The PDK used here is ASAP7 with modified .lib files: the timing, capacitance and power values were changed, while the .lef, .gds and wire RC files are unchanged. All results below are for the modified .lib, and differ from what the original PDK gives.

<file path="src/rtl/add_sub_serial.sv">
// add_sub_serial
//   Chunk-serial adder/subtractor. An accepted request latches the operands
//   and then adds one CHUNK-bit slice per clock, LSB slice first, with the
//   carry between slices held in a register. The result and flags update
//   together when the last slice finishes. They then hold until the next
//   result is ready.
//
// Parameters
//   WIDTH     operand/result width (must be a multiple of CHUNK)
//   CHUNK     bits processed per clock
//
// Ports
//   clk       rising-edge clock
//   reset_n   asynchronous active-low reset
//   start     request a new operation (taken only when busy = 0)
//   sub       0 = A+B+C, 1 = A-B-C
//   A, B      operands
//   C         carry-in (add) / borrow-in (sub)
//   busy      operation in progress
//   done      one-cycle pulse when the result registers update
//   sum       result modulo 2^WIDTH
//   carry     raw carry out of the MSB (for sub: 1 = no borrow)
//   overflow  two's-complement signed overflow
//   zero      sum == 0
module add_sub_serial #(
  parameter int WIDTH = 16,
  parameter int CHUNK = 4
) (
  input  logic             clk,
  input  logic             reset_n,
  input  logic             start,
  input  logic             sub,
  input  logic [WIDTH-1:0] A,
  input  logic [WIDTH-1:0] B,
  input  logic             C,
  output logic             busy,
  output logic             done,
  output logic [WIDTH-1:0] sum,
  output logic             carry,
  output logic             overflow,
  output logic             zero
);

  localparam int N  = WIDTH / CHUNK;
  localparam int CW = (N > 1) ? $clog2(N) : 1;
  localparam logic [CW-1:0] LAST = CW'(N - 1);

  typedef enum logic [1:0] {IDLE, RUN, DONE} state_t;

  state_t           state, state_next;
  logic [WIDTH-1:0] a_q, b_q, acc_q, acc_next;
  logic             cin_q;
  logic [CW-1:0]    cnt_q;
  logic [CHUNK-1:0] slice_sum;
  logic             slice_cout;
  logic             accept, last_slice;

  // Operand registers shift right each RUN cycle, so the active slice is
  // always the low CHUNK bits. Result slices enter the accumulator from the
  // top, so after N shifts the accumulator is in natural bit order.
  always_comb begin
    accept     = start && (state != RUN);
    last_slice = (state == RUN) && (cnt_q == LAST);
    {slice_cout, slice_sum} = {1'b0, a_q[CHUNK-1:0]} + {1'b0, b_q[CHUNK-1:0]}
                              + {{CHUNK{1'b0}}, cin_q};
    acc_next = (acc_q >> CHUNK) | (WIDTH'(slice_sum) << (WIDTH - CHUNK));
  end

  always_comb begin
    state_next = state;
    case (state)
      IDLE:    if (start) state_next = RUN;
      RUN:     if (cnt_q == LAST) state_next = DONE;
      DONE:    state_next = start ? RUN : IDLE;
      default: state_next = IDLE;
    endcase
  end

  always_ff @(posedge clk or negedge reset_n) begin
    if (!reset_n) state <= IDLE;
    else          state <= state_next;
  end

  always_ff @(posedge clk or negedge reset_n) begin
    if (!reset_n) begin
      a_q      <= '0;
      b_q      <= '0;
      acc_q    <= '0;
      cin_q    <= 1'b0;
      cnt_q    <= '0;
      sum      <= '0;
      carry    <= 1'b0;
      overflow <= 1'b0;
      zero     <= 1'b1;
    end else if (accept) begin
      // Subtraction is performed as A + ~B + ~C.
      a_q   <= A;
      b_q   <= B ^ {WIDTH{sub}};
      cin_q <= C ^ sub;
      cnt_q <= '0;
    end else if (state == RUN) begin
      a_q   <= a_q >> CHUNK;
      b_q   <= b_q >> CHUNK;
      cin_q <= slice_cout;
      acc_q <= acc_next;
      cnt_q <= last_slice ? '0 : cnt_q + CW'(1);
      if (last_slice) begin
        sum      <= acc_next;
        carry    <= slice_cout;
        // Carry into the MSB is recovered as a ^ b ^ s at that bit.
        overflow <= slice_cout ^ (a_q[CHUNK-1] ^ b_q[CHUNK-1] ^ slice_sum[CHUNK-1]);
        zero     <= (acc_next == '0);
      end
    end
  end

  assign busy = (state == RUN);
  assign done = (state == DONE);

endmodule

</file>
<file path="config.mk">
export PLATFORM = asap7
export DESIGN_NAME = add_sub_serial
export DESIGN_NICKNAME = d
export VERILOG_FILES = /design/src/rtl/add_sub_serial.sv
export SDC_FILE = /design/constraint.sdc
export NUM_CORES = 1
export LEC_CHECK = 0
export ABC_AREA = 1
export BUFFER_PORTS_ARGS = -buffer_cell BUFx2_ASAP7_75t_R
export CORE_MARGIN = 2.5
export CORE_UTILIZATION = 59
export CORNER = TC
export CTS_BUF_LIST = BUFx8_ASAP7_75t_R
export CTS_CLUSTER_SIZE = 28
export DETAILED_ROUTE_END_ITERATION = 8
export PLACE_DENSITY = 0.87
export REMOVE_ABC_BUFFERS = 1
export SLEW_MARGIN = 20
export SYNTH_ARGS = -nofsm -noshare
export SYNTH_HDL_FRONTEND = slang
export SYNTH_SLANG_ARGS = --single-unit
export TC_NLDM_LIB_FILES = /design/modified/asap7sc7p5t_AO_RVT_TT_nldm_211120.lib /design/modified/asap7sc7p5t_INVBUF_RVT_TT_nldm_220122.lib /design/modified/asap7sc7p5t_OA_RVT_TT_nldm_211120.lib /design/modified/asap7sc7p5t_SIMPLE_RVT_TT_nldm_211120.lib /design/modified/asap7sc7p5t_SEQ_RVT_TT_nldm_220123.lib
export TNS_END_PERCENT = 30
</file>
<file path="constraint.sdc">
# times in ps, capacitances in fF
create_clock -name clk -period 645 [get_ports clk]
set_input_delay 129 -clock clk [delete_from_list [all_inputs] [get_ports clk]]
set_output_delay 129 -clock clk [all_outputs]
set_load 5 [all_outputs]
</file>
<file path="asap7_excerpts/config.mk">
# Excerpt of asap7/config.mk
# The design's config.mk overrides what is set with ?=.
export DONT_USE_CELLS          = *x1p*_ASAP7* *xp*_ASAP7*
export DONT_USE_CELLS          += SDF* ICG*
export IO_PLACER_H             ?= M4
export IO_PLACER_V             ?= M5
export PLACE_DENSITY ?= 0.60
export MIN_ROUTING_LAYER       ?= M2
export MIN_CLK_ROUTING_LAYER   ?= M4
export MAX_ROUTING_LAYER       ?= M7
</file>
<file path="asap7_excerpts/tech.lef">
# Excerpt of asap7/lef/asap7_tech_1x_201209.lef
LAYER M1
  TYPE ROUTING ;
  DIRECTION VERTICAL ;
  PITCH 0.036 ;
  WIDTH 0.018 ;
END M1
LAYER M2
  TYPE ROUTING ;
  DIRECTION HORIZONTAL ;
  WIDTH 0.018 ;
  PITCH 0.045 0.036 ;
END M2
LAYER M3
  TYPE ROUTING ;
  DIRECTION VERTICAL ;
  PITCH 0.036 ;
  WIDTH 0.018 ;
END M3
LAYER M4
  TYPE ROUTING ;
  DIRECTION HORIZONTAL ;
  PITCH 0.048 ;
  WIDTH 0.024 ;
END M4
LAYER M5
  TYPE ROUTING ;
  DIRECTION VERTICAL ;
  PITCH 0.048 ;
  WIDTH 0.024 ;
END M5
LAYER M6
  TYPE ROUTING ;
  DIRECTION HORIZONTAL ;
  PITCH 0.064 ;
  WIDTH 0.032 ;
END M6
LAYER M7
  TYPE ROUTING ;
  DIRECTION VERTICAL ;
  PITCH 0.064 ;
  WIDTH 0.032 ;
  TYPE ROUTING ;
  DIRECTION VERTICAL ;
END M7
# Excerpt of asap7/lef/asap7sc7p5t_28_R_1x_220121a.lef
SITE asap7sc7p5t
  CLASS CORE ;
  SIZE 0.054 BY 0.270 ;
END asap7sc7p5t
</file>
<file path="asap7_excerpts/setRC.tcl">
# Excerpt of asap7/setRC.tcl
# Resistance in kohm and capacitance in fF, per um of wire. Final timing uses extracted values instead.
set_layer_rc -layer M2 -resistance 4.62311E-02 -capacitance 1.84542E-01
set_layer_rc -layer M3 -resistance 3.63251E-02 -capacitance 1.53955E-01
set_layer_rc -layer M4 -resistance 2.03083E-02 -capacitance 1.89434E-01
set_layer_rc -layer M5 -resistance 1.93005E-02 -capacitance 1.71593E-01
set_layer_rc -layer M6 -resistance 1.18619E-02 -capacitance 1.76146E-01
set_layer_rc -layer M7 -resistance 1.25311E-02 -capacitance 1.47030E-01
set_wire_rc -signal -resistance 3.23151E-02 -capacitance 1.73323E-01
set_wire_rc -clock -resistance 5.13971E-02 -capacitance 1.44549E-01
</file>
<file path="asap7_excerpts/modified/cells.lib">
/* Modified .lib (not the original ASAP7 values) */
/* Excerpt of the modified library that the flow read. It holds, for a selection of cell families,
   the type with the most total area after synthesis of the first run. Some cells of the worst setup
   path after layout of the first run are included. Delay tables are given for some arcs of that
   path, cut to the rows and columns near its slews and loads. Further tables are examples, with
   their first few index points only. All files have the units and conditions of the first. Other
   cells, attributes and tables are omitted. */
/* /design/modified/asap7sc7p5t_AO_RVT_TT_nldm_211120.lib (modified) */
library (asap7sc7p5t_AO_RVT_TT_nldm_211120) {
  delay_model : table_lookup;
  capacitive_load_unit (1,ff);
  leakage_power_unit : "1pW";
  time_unit : "1ps";
  voltage_unit : "1V";
  input_threshold_pct_fall : 50;
  input_threshold_pct_rise : 50;
  nom_voltage : 0.7;
  output_threshold_pct_fall : 50;
  output_threshold_pct_rise : 50;
  slew_lower_threshold_pct_fall : 10;
  slew_lower_threshold_pct_rise : 10;
  slew_upper_threshold_pct_fall : 90;
  slew_upper_threshold_pct_rise : 90;
  lu_table_template (delay_template_7x7_x1) {
    variable_1 : input_net_transition;
    variable_2 : total_output_net_capacitance;
  }
  power_lut_template (power_template_7x7_x1) {
    variable_1 : input_transition_time;
    variable_2 : total_output_net_capacitance;
  }
  cell (AO221x1_ASAP7_75t_R) {
    area : 0.1458;
    leakage_power () {
      value : 247.229;
    }
    pin (Y) {
      direction : output;
      function : "(A1 * A2) + (B1 * B2) + (C)";
      timing () {
        related_pin : "A1";
        timing_sense : positive_unate;
        timing_type : combinational;
        cell_rise (delay_template_7x7_x1) {
          index_1 ("5, 10");
          index_2 ("0.72, 1.44, 2.88");
          values ( \
            "36.136, 41.5064, 50.7142", \
            "38.1693, 43.535, 52.7421" \
          );
        }
      }
      internal_power () {
        related_pin : "C";
        when : "(!A1 * !A2 * !B1 * !B2)";
        rise_power (power_template_7x7_x1) {
          index_1 ("5, 10");
          index_2 ("0.72, 1.44");
          values ( \
            "0.137644, 0.143178", \
            "0.134337, 0.139634" \
          );
        }
      }
    }
    pin (A1) {
      direction : input;
      capacitance : 0.453034;
    }
    pin (A2) {
      direction : input;
      capacitance : 0.420102;
    }
    pin (B1) {
      direction : input;
      capacitance : 0.497123;
    }
    pin (B2) {
      direction : input;
      capacitance : 0.465556;
    }
    pin (C) {
      direction : input;
      capacitance : 0.462392;
    }
  }
}
/* /design/modified/asap7sc7p5t_INVBUF_RVT_TT_nldm_220122.lib (modified) */
library (asap7sc7p5t_INVBUF_RVT_TT_nldm_211120) {
  lu_table_template (delay_template_7x7_x1) {
    variable_1 : input_net_transition;
    variable_2 : total_output_net_capacitance;
  }
  cell (BUFx2_ASAP7_75t_R) {
    area : 0.0729;
    leakage_power () {
      value : 338.336;
    }
    pin (Y) {
      direction : output;
      function : "A";
    }
    pin (A) {
      direction : input;
      capacitance : 0.566336;
    }
  }
  cell (BUFx4f_ASAP7_75t_R) {
    area : 0.11664;
    pin (Y) {
      direction : output;
      function : "A";
      timing () {
        related_pin : "A";
        timing_sense : positive_unate;
        timing_type : combinational;
        cell_fall (delay_template_7x7_x1) {
          index_1 ("80, 160");
          index_2 ("2.88, 5.76, 11.52");
          values ( \
            "77.9504, 84.8899, 96.2068", \
            "102.107, 109.771, 121.865" \
          );
        }
      }
    }
    pin (A) {
      direction : input;
      capacitance : 1.06444;
    }
  }
  cell (INVx1_ASAP7_75t_R) {
    area : 0.04374;
    leakage_power () {
      value : 73.1571;
    }
    pin (Y) {
      direction : output;
      function : "!A";
    }
    pin (A) {
      direction : input;
      capacitance : 0.793508;
    }
  }
  cell (INVx4_ASAP7_75t_R) {
    area : 0.08748;
    pin (Y) {
      direction : output;
      function : "!A";
      timing () {
        related_pin : "A";
        timing_sense : negative_unate;
        timing_type : combinational;
        cell_fall (delay_template_7x7_x1) {
          index_1 ("40, 80");
          index_2 ("11.52, 23.04, 46.08");
          values ( \
            "36.343, 52.1352, 79.8126", \
            "48.7893, 69.8822, 101.458" \
          );
        }
      }
    }
    pin (A) {
      direction : input;
      capacitance : 2.99066;
    }
  }
}
/* /design/modified/asap7sc7p5t_OA_RVT_TT_nldm_211120.lib (modified) */
library (asap7sc7p5t_OA_RVT_TT_nldm_211120) {
  lu_table_template (delay_template_7x7_x1) {
    variable_1 : input_net_transition;
    variable_2 : total_output_net_capacitance;
  }
  cell (OAI21x1_ASAP7_75t_R) {
    area : 0.11664;
    leakage_power () {
      value : 204.524;
    }
    pin (Y) {
      direction : output;
      function : "(!A1 * !A2) + (!B)";
      timing () {
        related_pin : "A1";
        timing_sense : negative_unate;
        timing_type : combinational;
        cell_rise (delay_template_7x7_x1) {
          index_1 ("5, 10, 20");
          index_2 ("0.72, 1.44, 2.88");
          values ( \
            "14.8775, 18.9812, 27.1256", \
            "17.062, 21.2069, 29.4026", \
            "21.5931, 25.9531, 34.1774" \
          );
        }
      }
    }
    pin (A1) {
      direction : input;
      capacitance : 1.27926;
    }
    pin (A2) {
      direction : input;
      capacitance : 1.09537;
    }
    pin (B) {
      direction : input;
      capacitance : 1.43829;
    }
  }
}
/* /design/modified/asap7sc7p5t_SIMPLE_RVT_TT_nldm_211120.lib (modified) */
library (asap7sc7p5t_SIMPLE_RVT_TT_nldm_211120) {
  lu_table_template (delay_template_7x7_x1) {
    variable_1 : input_net_transition;
    variable_2 : total_output_net_capacitance;
  }
  power_lut_template (power_template_7x7_x1) {
    variable_1 : input_transition_time;
    variable_2 : total_output_net_capacitance;
  }
  cell (AND3x1_ASAP7_75t_R) {
    area : 0.08748;
    leakage_power () {
      value : 129.98;
    }
    pin (Y) {
      direction : output;
      function : "(A * B * C)";
      timing () {
        related_pin : "A";
        timing_sense : positive_unate;
        timing_type : combinational;
        cell_rise (delay_template_7x7_x1) {
          index_1 ("5, 10");
          index_2 ("0.72, 1.44, 2.88");
          values ( \
            "29.1313, 34.1618, 42.7651", \
            "30.8547, 35.9482, 44.4526" \
          );
        }
      }
      internal_power () {
        related_pin : "C";
        rise_power (power_template_7x7_x1) {
          index_1 ("5, 10, 20");
          index_2 ("0.72, 1.44");
          values ( \
            "0.144225, 0.150516", \
            "0.139482, 0.145485", \
            "0.13249, 0.137937" \
          );
        }
      }
    }
    pin (A) {
      direction : input;
      capacitance : 0.607448;
    }
    pin (B) {
      direction : input;
      capacitance : 0.569605;
    }
    pin (C) {
      direction : input;
      capacitance : 0.568859;
    }
  }
  cell (FAx1_ASAP7_75t_R) {
    area : 0.20412;
    leakage_power () {
      value : 377.696;
    }
    pin (CON) {
      direction : output;
      function : "(!A * !B) + (!A * !CI) + (!B * !CI)";
      timing () {
        related_pin : "A";
        timing_sense : negative_unate;
        timing_type : combinational;
        cell_rise (delay_template_7x7_x1) {
          index_1 ("5, 10, 20");
          index_2 ("0.72, 1.44, 2.88");
          values ( \
            "21.3722, 27.6417, 40.1121", \
            "23.1525, 29.4818, 41.9368", \
            "26.338, 32.6593, 45.164" \
          );
        }
      }
    }
    pin (SN) {
      direction : output;
      function : "(A * B * !CI) + (A * !B * CI) + (!A * B * CI) + (!A * !B * !CI)";
    }
    pin (A) {
      direction : input;
      capacitance : 2.37505;
    }
    pin (B) {
      direction : input;
      capacitance : 2.59572;
    }
    pin (CI) {
      direction : input;
      capacitance : 1.9428;
    }
  }
  cell (NAND2x2_ASAP7_75t_R) {
    area : 0.1458;
    leakage_power () {
      value : 512.744;
    }
    pin (Y) {
      direction : output;
      function : "(!A) + (!B)";
      timing () {
        related_pin : "A";
        timing_sense : negative_unate;
        timing_type : combinational;
        cell_rise (delay_template_7x7_x1) {
          index_1 ("40, 80");
          index_2 ("1.44, 2.88, 5.76");
          values ( \
            "35.5999, 42.4761, 53.9046", \
            "48.557, 58.2646, 73.6618" \
          );
        }
      }
    }
    pin (A) {
      direction : input;
      capacitance : 1.74907;
    }
    pin (B) {
      direction : input;
      capacitance : 1.85596;
    }
  }
  cell (NOR2x1_ASAP7_75t_R) {
    area : 0.08748;
    leakage_power () {
      value : 233.058;
    }
    pin (Y) {
      direction : output;
      function : "(!A * !B)";
      timing () {
        related_pin : "A";
        timing_sense : negative_unate;
        timing_type : combinational;
        cell_rise (delay_template_7x7_x1) {
          index_1 ("5, 10, 20");
          index_2 ("0.72, 1.44");
          values ( \
            "19.277, 25.1044", \
            "22.4, 28.2734", \
            "27.3585, 33.8941" \
          );
        }
      }
    }
    pin (A) {
      direction : input;
      capacitance : 1.00136;
    }
    pin (B) {
      direction : input;
      capacitance : 1.01718;
    }
  }
  cell (TIEHIx1_ASAP7_75t_R) {
    area : 0.04374;
    leakage_power () {
      value : 2.20962;
    }
    pin (H) {
      direction : output;
      function : "1";
    }
  }
  cell (XOR2x2_ASAP7_75t_R) {
    area : 0.16038;
    leakage_power () {
      value : 330.227;
    }
    pin (Y) {
      direction : output;
      function : "(A * !B) + (!A * B)";
      timing () {
        related_pin : "A";
        timing_sense : positive_unate;
        timing_type : combinational;
        when : "!B";
        cell_rise (delay_template_7x7_x1) {
          index_1 ("5, 10, 20");
          index_2 ("1.44, 2.88, 5.76");
          values ( \
            "28.4447, 33.2688, 41.5365", \
            "29.9343, 34.7551, 43.0226", \
            "32.6963, 37.4946, 45.7333" \
          );
        }
      }
    }
    pin (A) {
      direction : input;
      capacitance : 1.02213;
    }
    pin (B) {
      direction : input;
      capacitance : 1.07895;
    }
  }
}
/* /design/modified/asap7sc7p5t_SEQ_RVT_TT_nldm_220123.lib (modified) */
library (asap7sc7p5t_SEQ_RVT_TT_nldm_220123) {
  lu_table_template (delay_template_7x7) {
    variable_1 : input_net_transition;
    variable_2 : total_output_net_capacitance;
  }
  power_lut_template (passive_power_template_7x1) {
    variable_1 : input_transition_time;
  }
  cell (DFFASRHQNx1_ASAP7_75t_R) {
    area : 0.37908;
    leakage_power () {
      value : 401.091;
    }
    pin (QN) {
      direction : output;
      function : "IQN";
      timing () {
        related_pin : "CLK";
        timing_sense : non_unate;
        timing_type : rising_edge;
        cell_fall (delay_template_7x7) {
          index_1 ("20, 40, 80");
          index_2 ("1.44, 2.88, 5.76");
          values ( \
            "127.066, 145.335, 172.333", \
            "138.453, 156.728, 183.733", \
            "154.971, 173.251, 200.264" \
          );
        }
      }
    }
    pin (CLK) {
      direction : input;
      capacitance : 0.439754;
      internal_power () {
        when : "(!D * !RESETN * !SETN * !QN)";
        rise_power (passive_power_template_7x1) {
          index_1 ("5, 10");
          values ( \
            "0.341778, 0.338058" \
          );
        }
      }
    }
    pin (D) {
      direction : input;
      capacitance : 0.533595;
    }
    pin (RESETN) {
      direction : input;
      capacitance : 0.7028;
    }
    pin (SETN) {
      direction : input;
      capacitance : 1.02548;
    }
    ff (IQN,IQNN) {
      clear : "!SETN";
      clocked_on : "CLK";
      next_state : "!D";
      preset : "!RESETN";
    }
  }
}
</file>
Results with the modified .lib:
* After elaboration in Yosys (flattened, before gate mapping) *
Index checks and enable logic that the tools add are counted.

storage, ports and cells
  logic and storage cells = 47
  output and inout port bits = 21
  bits of input ports = 37
  flip-flop bits (word level) = 72

cells by class
  $add $sub $neg = 3
  eq/ne operators = 6
  reduce and logical (&&, ||, !) cells = 8
  bitwise operators = 7
  mux-type cells = 13

operators with widths
  kind                 number
  $mux 16              4
  $logic_not 16->1     1
  $or 12x16->16        1
  $xor 16x16->16       1
  $mux 2               5
  $pmux 2 s3           1
  $add 4x4->5          1
  $add 5x1->5          1
  $eq 2x2->1 const B   2
  $ne 2x1->1 const B   2
  $reduce_and 2->1     2
  $xor 1x1->1          4
  $mux 1               3
  $reduce_and 3->1     1
  $add 2x1->2 const B  1
  $eq 2x1->1 const B   1
  $logic_and 1x1->1    2
  $logic_not 2->1      1
  $ne 2x2->1 const B   1
  $reduce_bool 2->1    1
  $not 1->1            1

* Depth between registers and ports, before layout *
Gate-level depths: netlist of the first run.

  depth after elaboration = 5
  depth in mapped cells = 11

* Least setup slack after synthesis of the first run *
No wires, ideal clock.

  kind = register to register
  start point = reg b_q[0]
  end point = reg overflow
  required time = 594.4 ps
  cell stages (with the launch flop) = 12
  period minus slack after synthesis = 525.3 ps
  data arrival time = 474.7 ps
  path slack = 119.7 ps
  setup time = 50.6 ps
  cells stage by stage = DFFASRHQNx1 INVx1 FAx1 OAI21x1 OAI21x1 INVx1 FAx1 INVx1 AND3x1 AND2x2 AOI21x1 OAI21x1

on the way
  cells in the longest elaborated chain, start to end = 4

RTL lines
  what                    RTL line  text
  from (decl)             51        logic [WIDTH-1:0] a_q, b_q, acc_q, acc_next;
  from (signal assigned)  98        b_q <= B ^ {WIDTH{sub}};
  from (signal assigned)  103       b_q <= b_q >> CHUNK;
  $add 4x4->5 (*)         64        {slice_cout, slice_sum} = {1'b0, a_q[CHUNK-1:0]} + {1'b0, b_q[CHUNK-1:0]}
  $add 5x1->5 (*)         65        + {{CHUNK{1'b0}}, cin_q};
  $xor 1x1->1             111       overflow <= slice_cout ^ (a_q[CHUNK-1] ^ b_q[CHUNK-1] ^ slice_sum[CHUNK-1]);
  $xor 1x1->1 (*)         111
  to (signal assigned)    111
  to (decl)               40        output logic overflow,

Mark *: on every way between the ends. The rest lies on a longest branch, timed or not.
A chain may end at the register's enable or synchronous reset.

* Worst setup path in the final report of the first run *
  start point = reg state[1]
  end point = out busy

on the way
  cells in the longest elaborated chain, start to end = 1

RTL lines
  what                    RTL line  text
  from (decl)             50        state_t state, state_next;
  from (signal assigned)  81        else state <= state_next;
  $eq 2x1->1              117       assign busy = (state == RUN);
  to (decl)               36        output logic busy,

No other way between the ends.

* Use of the excerpt's cells after synthesis of the first run *
cells by type
  cell                           number  area (um^2)
  DFFASRHQNx1                    68      25.777
  AND3x1                         42      3.674
  AO221x1                        25      3.645
  INVx1                          66      2.887
  XOR2x2                         18      2.887
  NOR2x1                         16      1.400
  BUFx2                          18      1.312
  FAx1                           3       0.612
  OAI21x1                        3       0.350
  NAND2x2                        2       0.292
  TIEHIx1                        1       0.044
  types not in the excerpt (12)  67      6.605
  all cells                      329     49.485

* Worst setup path after layout of the first run, arc by arc *
Extracted parasitics: loads include the wires, and delays are computed at the effective capacitance, not at the whole load.

launch
  kind = register to output
  clock arrival at the launching flip-flop = 121.1 ps

arc by arc
  cell         timing arc  edges         wire delay to the input (ps)  input slew (ps)  fanout  load (fF)  cell delay (ps)  arrival at the output (ps)
  DFFASRHQNx1  CLK to QN   rise to fall  0.0                           31.0             2       2.96       152.3            273.3
  NAND2x2      A to Y      fall to rise  0.3                           78.3             2       4.05       63.6             337.3
  INVx4        A to Y      rise to fall  0.4                           67.8             34      27.82      68.5             406.2
  BUFx4f       A to Y      fall to fall  7.0                           97.2             1       5.38       88.9             502.2

end of the path
  data arrival time = 503.0 ps
  required time = 516.0 ps
  path slack = 13.0 ps

Results with the modified .lib:
==> summary.txt, run 1 <==
Logic synthesis
  • Cell with the most instances after synthesis: DFFASRHQNx1
  • Synth top cells by count: DFFASRHQNx1, INVx1, AND3x1
  • Netlist cell types: 23
  • Top cell type's share of synthesized area: 52.1%
  • Avg Inst Size Synth: 0.150 um^2
  • Seq cells post-synth: 68
  • Post-Synthesis Cells: 329
  • Synth area leader: DFFASRHQNx1
  • Async set or reset register ratio after synthesis: 100%
  • Mapped Area: 49.5 um^2
  • Warnings, synthesis: 1
  • Synth Flop Type: DFFASRHQNx1
  • Synth top area cells: DFFASRHQNx1, AND3x1, AO221x1, INVx1, XOR2x2
  • Share of the yosys chip area belonging to registers: 52.1%

Clock tree
  • Clk pin slew, worst setup/hold paths: 31 ps
  • CTS tree: done
  • Number of buffers created by CTS: 9
  • CTS H-tree lvls: 3
  • Root buf cell: BUFx8
  • Worst-skew pair later-pin latency: 122 ps
  • Hold buffers post-CTS: 0
  • Clk sinks: 68
  • Clock Path Buffers: 2
  • Post-CTS Setup Bufs: 0

Placement
  • PortBufs: 57
  • Post-DP HPWL: 686 um
  • Setup WS pre-CTS: 64.8 ps
  • RD Place Congestion: 0.536

Routing
  • Via count: 3305
  • Final WL: 918 um
  • Routed Antenna Nets: 0
  • Vias per cell: 6.36
  • Routed len/inst: 1.77 um
  • TritonRoute pass-1 iters: 4
  • DRC Markers: 0
  • DRT iter0 DRCs: 91

Finish
  • Antenna Cells: 0
  • Area added between synthesis and finish: 20.7%
  • NumNets Final: 489
  • Layout cell share with drive strength beyond 1: 25.8%

Global routing
  • All-Layer GR Usage: 5.76%
  • Global-route wire length before repair: 1520 um
  • Largest net degree at the start of global routing: 46
  • Number of global-route vias before repair: 3182
  • GRT overflow: 0

Timing
  • Final cycle utilization of the critical path: 98.0%
  • Setup WS post-layout: 13.0 ps
  • Hold Slack: 23.1 ps
  • Max frequency: 1580 MHz
  • RSZ-0062 raised after global routing: yes
  • Slew Limit Fails: 0
  • Fin crit period: 632 ps
  • Setup violators final: 0
  • TNS Setup: 0 ps
  • Clock Skews: 6.55 ps
  • Worst slew pin tran: 228 ps
  • Final hold vios: 0
  • Worst slew margin: 28.6%

Setup path
  • CP top delay family: buffers and inverters
  • Startpoint Class: flop
  • Worst-path fanout max: 34
  • Crit path kind: reg2out
  • Critical Path Max Stage Delay: 152 ps
  • Crit path DAT: 503 ps
  • Slowest CP cell: DFFASRHQNx1
  • CP cell instances: NAND2x2, INVx4, BUFx4f
  • Data required time of the critical path: 516 ps
  • CP bufs+invs: 2
  • Critical path endpoint category: primary output
  • Flop2flop setup slack: 62 ps

Die
  • Die Area: 200 um^2
  • Core area: 80.8 um^2
  • IO Count: 58
  • Die width: 14.2 um
  • Row count: 33
  • Die Ht: 14.2 um
  • Initial Util: 61.2%

Pwr
  • Logic pwr share: 46.8%
  • P_sw: 250 uW
  • Leakage: 0.0641 uW
  • Internal Power: 475 uW
  • Peak supply drop: 3420 uV
  • Flop pwr share: 37.2%
  • PwrDens: 12100 nW/um^2
  • Overall Power: 725 uW
  • Clk pwr share: 16.0%
  • Sw frac: 34.4%

Outcome
  • Status: complete, no violations

Flow run
  • Maxcap violations: 0

Worst hold path
  • Hold Path Class: in2async
==> worst register-to-register path: cells and delay by family (launching register included) <==
kind	cells	stage delay, ps
and+or+nand+nor	3	250
DFF	1	152
buffers and inverters	2	149
AOI/OAI and AO/OA	1	23
==> power groups by stage <==
stage | logic (uW) | registers, uW | clock network [uW]
global route | 356 | 272 | 120
finish | 339 | 270 | 116
global placement | 332 | 274 | 0
detailed placement | 336 | 275 | 0
CTS | 339 | 270 | 116
floorplan | 275 | 275 | 0
==> area by class of cell <==
class | instances | area, um^2
Clock buffer | 10 | 1.75
Clock inverter | 6 | 0.408
Fill cell | 420 | 21.1
Inverter | 68 | 3.03
Multi-Input combinational cell | 172 | 19.1
Sequential cell | 68 | 25.8
Tap cell | 66 | 1.92
Tie cell | 68 | 2.97
Timing Repair Buffer | 62 | 4.75
==> cell families (layout without fill, tap and decap cells) <==
kind of cell	Yosys count	in the layout	synth area share (%)
xor+xnor	18	18	5.83
flops	68	68	52.1
other cells	1	68	0.0884
fa+ha+maj	3	3	1.24
buf+inv	88	146	9.22
compound gates	71	71	17.0
simple gates	80	80	14.5
==> cells in the final DEF (no fill, tap or decap) <==
cell | synthesis | final
DFFASRHQNx1 | 68 | 68
TIEHIx1 | 1 | 68
INVx1 | 66 | 66
BUFx2 | 18 | 55
AND3x1 | 42 | 42
AO21x1 | 29 | 29
AO221x1 | 25 | 25
XOR2x2 | 18 | 18
NOR2x1 | 16 | 16
AND2x2 | 15 | 15
BUFx8 | 0 | 10
AO22x1 | 9 | 9
AOI21x1 | 4 | 4
INVx2 | 1 | 4
NAND2x1 | 3 | 3
OAI21x1 | 3 | 3
FAx1 | 3 | 3
BUFx3 | 1 | 3
NAND2x2 | 2 | 2
INVx4 | 0 | 2
INVx3 | 1 | 2
BUFx4f | 0 | 2
NOR2x2 | 1 | 1
AND4x1 | 1 | 1
AO31x2 | 1 | 1
BUFx4 | 0 | 1
BUFx6f | 1 | 1
==> registers in the layout (all words and copies together) (netlist names) <==
| name | cells |
|---|---|
| cin_q | 1 |
| overflow | 1 |
| carry | 1 |
| b_q | 16 |
| acc_q | 12 |
| state | 2 |
| sum | 16 |
| cnt_q | 2 |
| a_q | 16 |
| zero | 1 |
==> routing by layer <==
layer / wire length, um / track usage, % / part of all wire, %
M7: 0 / 0 / 0
M6: 0 / 0 / 0
M5: 36 / 1.91 / 3.9
M4: 133 / 3.22 / 14
M3: 429 / 10.9 / 47
M2: 318 / 12.4 / 35
==> worst paths after layout <==
path                                      start              endpoint  cells past startpoint
max                        state[1]$_DFFE_PN0P_                  busy                      3
min                                     reset_n    sum[2]$_DFFE_PN0P_                      1
max reg2reg                state[1]$_DFFE_PN0P_  overflow$_DFFE_PN0P_                      6
min reg2reg                 sum[14]$_DFFE_PN0P_   sum[14]$_DFFE_PN0P_                      2
max in group asynchronous               reset_n    b_q[9]$_DFFE_PN0P_                      2
min in group clk                          A[13]   a_q[13]$_DFFE_PN0P_                      2
==> stage by stage <==
stage	utilization, %	instances	cell area, um^2
final	73.9	520	59.7
after global routing	73.9	520	59.7
after CTS	73.8	520	59.6
after detailed placement	71.0	504	57.4
after global placement	71.0	504	57.4
after floorplan	-	376	50.9
==> repair_timing <==
action	in CTS	in global routing
gates cloned	0	0
resized for setup	2	4
endpoints found under the setup margin	2	2
Note: power is estimated with default switching activity, not from simulation.
==> run 2, diff against run 1 <==
--- a/config.mk
+++ b/config.mk
@@ -14,5 +14,5 @@
 export CTS_CLUSTER_SIZE = 28
 export DETAILED_ROUTE_END_ITERATION = 8
-export PLACE_DENSITY = 0.87
+export PLACE_DENSITY = 0.83
 export REMOVE_ABC_BUFFERS = 1
 export SLEW_MARGIN = 20
==> constraint.sdc (replaced) <==
# times in ps, capacitances in fF
create_clock -name clk -period 645 [get_ports clk]
set_input_delay 129 -clock clk [delete_from_list [all_inputs] [get_ports clk]]
set_output_delay 129 -clock clk [all_outputs]
set_load 0.5 [all_outputs]
Results with the modified .lib:
==> summary.txt, run 2 (synthesis results as in run 1) <==
Clock tree
  • CTS H-tree lvls: 3
  • Number of buffers created by CTS: 9
  • Root buf cell: BUFx8
  • Clock Path Buffers: 2
  • Worst-skew pair later-pin latency: 121 ps
  • Clk pin slew, worst setup/hold paths: 31 ps
  • CTS tree: done
  • Clk sinks: 68

Setup path
  • R2R cell count: 6
  • R2r startpoint: state[0]$_DFFE_PN0P_
  • Critical Path Sink: done
  • Data required time of the critical path: 516 ps
  • Startpoint Class: flop
  • Critical path endpoint category: primary output
  • Crit path DAT: 492 ps
  • Flop2flop setup slack: 61 ps
  • Crit Reg-Reg Endpoint: b_q[8]$_DFFE_PN0P_
  • Critical Path Start: state[0]$_DFFE_PN0P_
  • Worst-path fanout max: 20
  • Crit path kind: reg2out

Global routing
  • Number of global-route vias before repair: 3046
  • Global-route wire length before repair: 1510 um
  • GRT overflow: 0
  • All-Layer GR Usage: 5.83%
  • Largest net degree at the start of global routing: 52

Routing
  • Via count: 3290
  • Final WL: 938 um
  • Vias per cell: 6.28
  • DRC Markers: 0
  • DRT iter0 DRCs: 169
  • Routed Antenna Nets: 0
  • TritonRoute pass-1 iters: 4
  • Routed len/inst: 1.79 um

Worst hold path
  • Hold Path Class: in2reg
  • Hold Path Depth: 2
  • HP Start: A[15]

Finish
  • NumNets Final: 493
  • Top Registers: a_q: 16 flops, b_q: 16 flops, sum: 16 flops
  • Most frequent cells in the layout: DFFASRHQNx1, TIEHIx1, INVx1, BUFx2, AND3x1
  • Layout cell share with drive strength beyond 1: 26.2%
  • Post-layout util: 74.6%
  • Fin cells: 524
  • Antenna Cells: 0
  • Area added between synthesis and finish: 21.9%

Timing
  • Max frequency: 1610 MHz
  • Clock Skews: 6.86 ps
  • Worst slew pin tran: 232 ps
  • RSZ-0062 raised after global routing: no
  • Final cycle utilization of the critical path: 96.3%
  • Final hold vios: 0
  • Setup violators final: 0
  • Fin crit period: 621 ps
  • Worst slew margin: 27.6%
  • Setup WS post-layout: 23.7 ps
  • Slew Limit Fails: 0

Flow run
  • Maxcap violations: 0

Die
  • Die Area: 200 um^2
  • Die width: 14.2 um
  • Die Ht: 14.2 um
  • IO Count: 58
  • Core area: 80.8 um^2
  • Row count: 33
  • Initial Util: 61.2%

Placement
  • Placed Instances: 504
  • Setup WS pre-CTS: 3.30 ps
  • PortBufs: 57
  • Post-DP HPWL: 693 um
  • RD Place Congestion: 0.549

Pwr
  • Leakage: 0.0662 uW
  • Peak supply drop: 3390 uV
  • PwrDens: 11700 nW/um^2

Outcome
  • Status: complete, no violations
-- run 2: how the worst min path moves through the flow --
| stage | end | slack, ps |
|---|---|---|
| final | a_q[15]$_DFFE_PN0P_ | 33 |
| after global routing | a_q[12]$_DFFE_PN0P_ | 28 |
| after detailed placement | b_q[14]$_DFFE_PN0P_ | 133 |
| after CTS | sum[15]$_DFFE_PN0P_ | 31 |
| after global placement | b_q[13]$_DFFE_PN0P_ | 132 |
| after floorplan | zero$_DFFE_PN1P_ | 75 |
-- run 2: final cells by class --
type	instances	area, um^2
fill	432	20.5
inverter	68	3.03
tie	68	2.97
tap	66	1.92
timing repair buffer	66	5.28
multi-input combinational	172	19.1
clock buffer	11	1.92
clock inverter	5	0.306
sequential	68	25.8
-- run 2: per-stage QoR --
step / hold WS (ps) / power, uW / instance area (um^2) / TNS (ps)
6_report: 32.5 / 703 / 60.3 / 0
5_1_grt: 28.1 / 728 / 60.3 / 0
4_1_cts: 30.8 / 703 / 59.7 / 0
3_5_place_dp: 133 / 585 / 57.4 / 0
3_3_place_gp: 132 / 580 / 57.4 / 0
2_1_floorplan: 75.4 / 522 / 50.9 / -7668
-- run 2: what timing repair did --
action,CTS,global route
hold buffers,0,1
setup endpoints to repair,2,1
setup buffers,1,0
gates resized for setup,1,1
pin swaps,1,0
endpoints found under the hold margin,0,10
-- run 2: where the power goes --
part / internal (uW) / total (uW) / switching [uW]
registers: 241 / 270 / 28.8
clock network: 73.7 / 120 / 45.8
logic: 166 / 313 / 147
total: 481 / 703 / 222
-- run 2: routing by layer --
layer	up-vias	track usage, %	routed length (um)
M2	1766	12.5	319
M1	1250	-	-
M3	240	10.5	433
M7	-	0	0
M4	34	3.12	132
M6	0	0	0
M5	0	2.71	53
-- run 2: critical path, stage by stage (launching register included) --
cell and delay (ps):
DFFASRHQNx1 143, INVx2 38, BUFx4f 84, NOR2x1 40, BUFx2 66
==> run 3, diff against run 2 <==
- MAX_ROUTING_LAYER: not set -> M5
Results with the modified .lib:
==> summary.txt, run 3 (synthesis results as in run 1) <==
Setup path
  • Worst-path fanout max: 20
  • Critical path endpoint category: primary output
  • Crit path kind: reg2out
  • Critical Path Max Stage Delay: 143 ps
  • Data required time of the critical path: 516 ps
  • R2R cell count: 7
  • Startpoint Class: flop
  • CP top delay family: buffers and inverters
  • CP cell instances: INVx2, BUFx4f, NOR2x1, BUFx2
  • Crit path depth: 4
  • Crit path DAT: 496 ps
  • Slowest CP cell: DFFASRHQNx1
  • CP bufs+invs: 3

Worst hold path
  • Hold Path Class: in2async

Clock tree
  • Hold buffers post-CTS: 0
  • Number of buffers created by CTS: 9
  • Clk pin slew, worst setup/hold paths: 31 ps
  • Clock Path Buffers: 2
  • CTS tree: done
  • CTS H-tree lvls: 3
  • Clk sinks: 68
  • Root buf cell: BUFx8
  • Worst-skew pair later-pin latency: 121 ps

Global routing
  • GRT overflow: 0
  • Number of global-route vias before repair: 3089
  • Global-route wire length before repair: 1530 um
  • All-Layer GR Usage: 7.65%
  • Largest net degree at the start of global routing: 51

Routing
  • Vias per cell: 6.36
  • DRT iter0 DRCs: 103
  • DRC Markers: 0
  • Final WL: 939 um
  • Routed len/inst: 1.81 um
  • TritonRoute pass-1 iters: 4
  • Via count: 3305
  • Routed Antenna Nets: 0

Timing
  • Final cycle utilization of the critical path: 96.8%
  • Final hold vios: 0
  • Fin crit period: 625 ps
  • TNS Setup: 0 ps
  • Setup violators final: 0
  • Max frequency: 1600 MHz
  • Worst slew margin: 28.2%
  • Clock Skews: 6.70 ps
  • RSZ-0062 raised after global routing: no
  • Hold Slack: 27.4 ps
  • Worst slew pin tran: 230 ps
  • Slew Limit Fails: 0

Flow run
  • Maxcap violations: 0

Finish
  • Fin cells: 520
  • Reg area: 25.8 um^2
  • Area added between synthesis and finish: 20.3%
  • Multi-input logic area: 19.1 um^2
  • Antenna Cells: 0
  • Top Registers: a_q: 16 flops, b_q: 16 flops, sum: 16 flops
  • Most frequent cells in the layout: DFFASRHQNx1, TIEHIx1, INVx1, BUFx2, AND3x1
  • Fillcell total: 395
  • Layout cell share with drive strength beyond 1: 25.6%
  • NumNets Final: 489
  • Final instance area: 59.5 um^2

Die
  • Die Ht: 14.2 um
  • Row count: 33
  • Die width: 14.2 um
  • Initial Util: 61.2%
  • Die Area: 200 um^2
  • Core area: 80.8 um^2
  • IO Count: 58

Placement
  • Post-DP Area: 57.4 um^2
  • Placed Instances: 504
  • RD Place Congestion: 0.592
  • Post-DP HPWL: 699 um
  • PortBufs: 57

Outcome
  • Status: complete, no violations

Pwr
  • PwrDens: 11600 nW/um^2
  • Leakage: 0.0635 uW
  • Overall Power: 693 uW
  • Peak supply drop: 3120 uV
==> run 3: cell count changes in the layout (fill, tap and decap cells not counted) <==
cell	change
BUFx3	-1
INVx2	+2
BUFx12f	-1
INVx4	-1
BUFx2	-1
BUFx10	-1
BUFx8	-1
==> run 3: area by class of cell <==
type	instances	share of cell area (%)
flip-flops and latches	68	43.3
multi-input cells	172	32.1
repair buffers	62	7.81
inverters	68	5.09
tie cells	68	5.00
well taps	66	3.23
clock buffers	10	2.94
clock inverters	6	0.563
==> run 3: per-layer routing <==
| metal | vias to the layer above | global-route usage [%] | wire (um) |
|---|---|---|---|
| M7 | - | - | 0 |
| M6 | 0 | - | 0 |
| M5 | 0 | 2.73 | 54 |
| M4 | 35 | 3.38 | 144 |
| M3 | 234 | 10.6 | 428 |
| M2 | 1794 | 12.3 | 311 |
| M1 | 1242 | - | - |
==> run 3: worst paths after layout <==
kind | start | end | slack (ps)
worst max-delay path | state[0]$_DFFE_PN0P_ | done | 20
worst min register to register | b_q[13]$_DFFE_PN0P_ | b_q[13]$_DFFE_PN0P_ | 131
worst min-delay path | reset_n | b_q[11]$_DFFE_PN0P_ | 27
min in group clk | A[12] | a_q[12]$_DFFE_PN0P_ | 31
max in group asynchronous | reset_n | acc_q[15]$_DFFE_PN0P_ | 399
worst max register to register | state[0]$_DFFE_PN0P_ | overflow$_DFFE_PN0P_ | 61
==> run 3: report_power, final <==
group | switching, uW | internal (uW)
Combinational | 147 | 164
Clock | 44.7 | 67.3
Sequential | 29.4 | 241
Total | 221 | 472
==> run 3: repair_timing <==
action,CTS,global route
resized for setup,0,2
setup endpoints to repair,0,2
setup buffers,0,0
==> run 3: metrics by stage <==
step                      worst slack (ps)  util, %
after floorplan                       -166        -
after global placement                79.8     71.0
after detailed placement              65.5     71.0
after CTS                             7.99     73.6
after global routing                  6.50     73.7
final                                 20.4     73.7
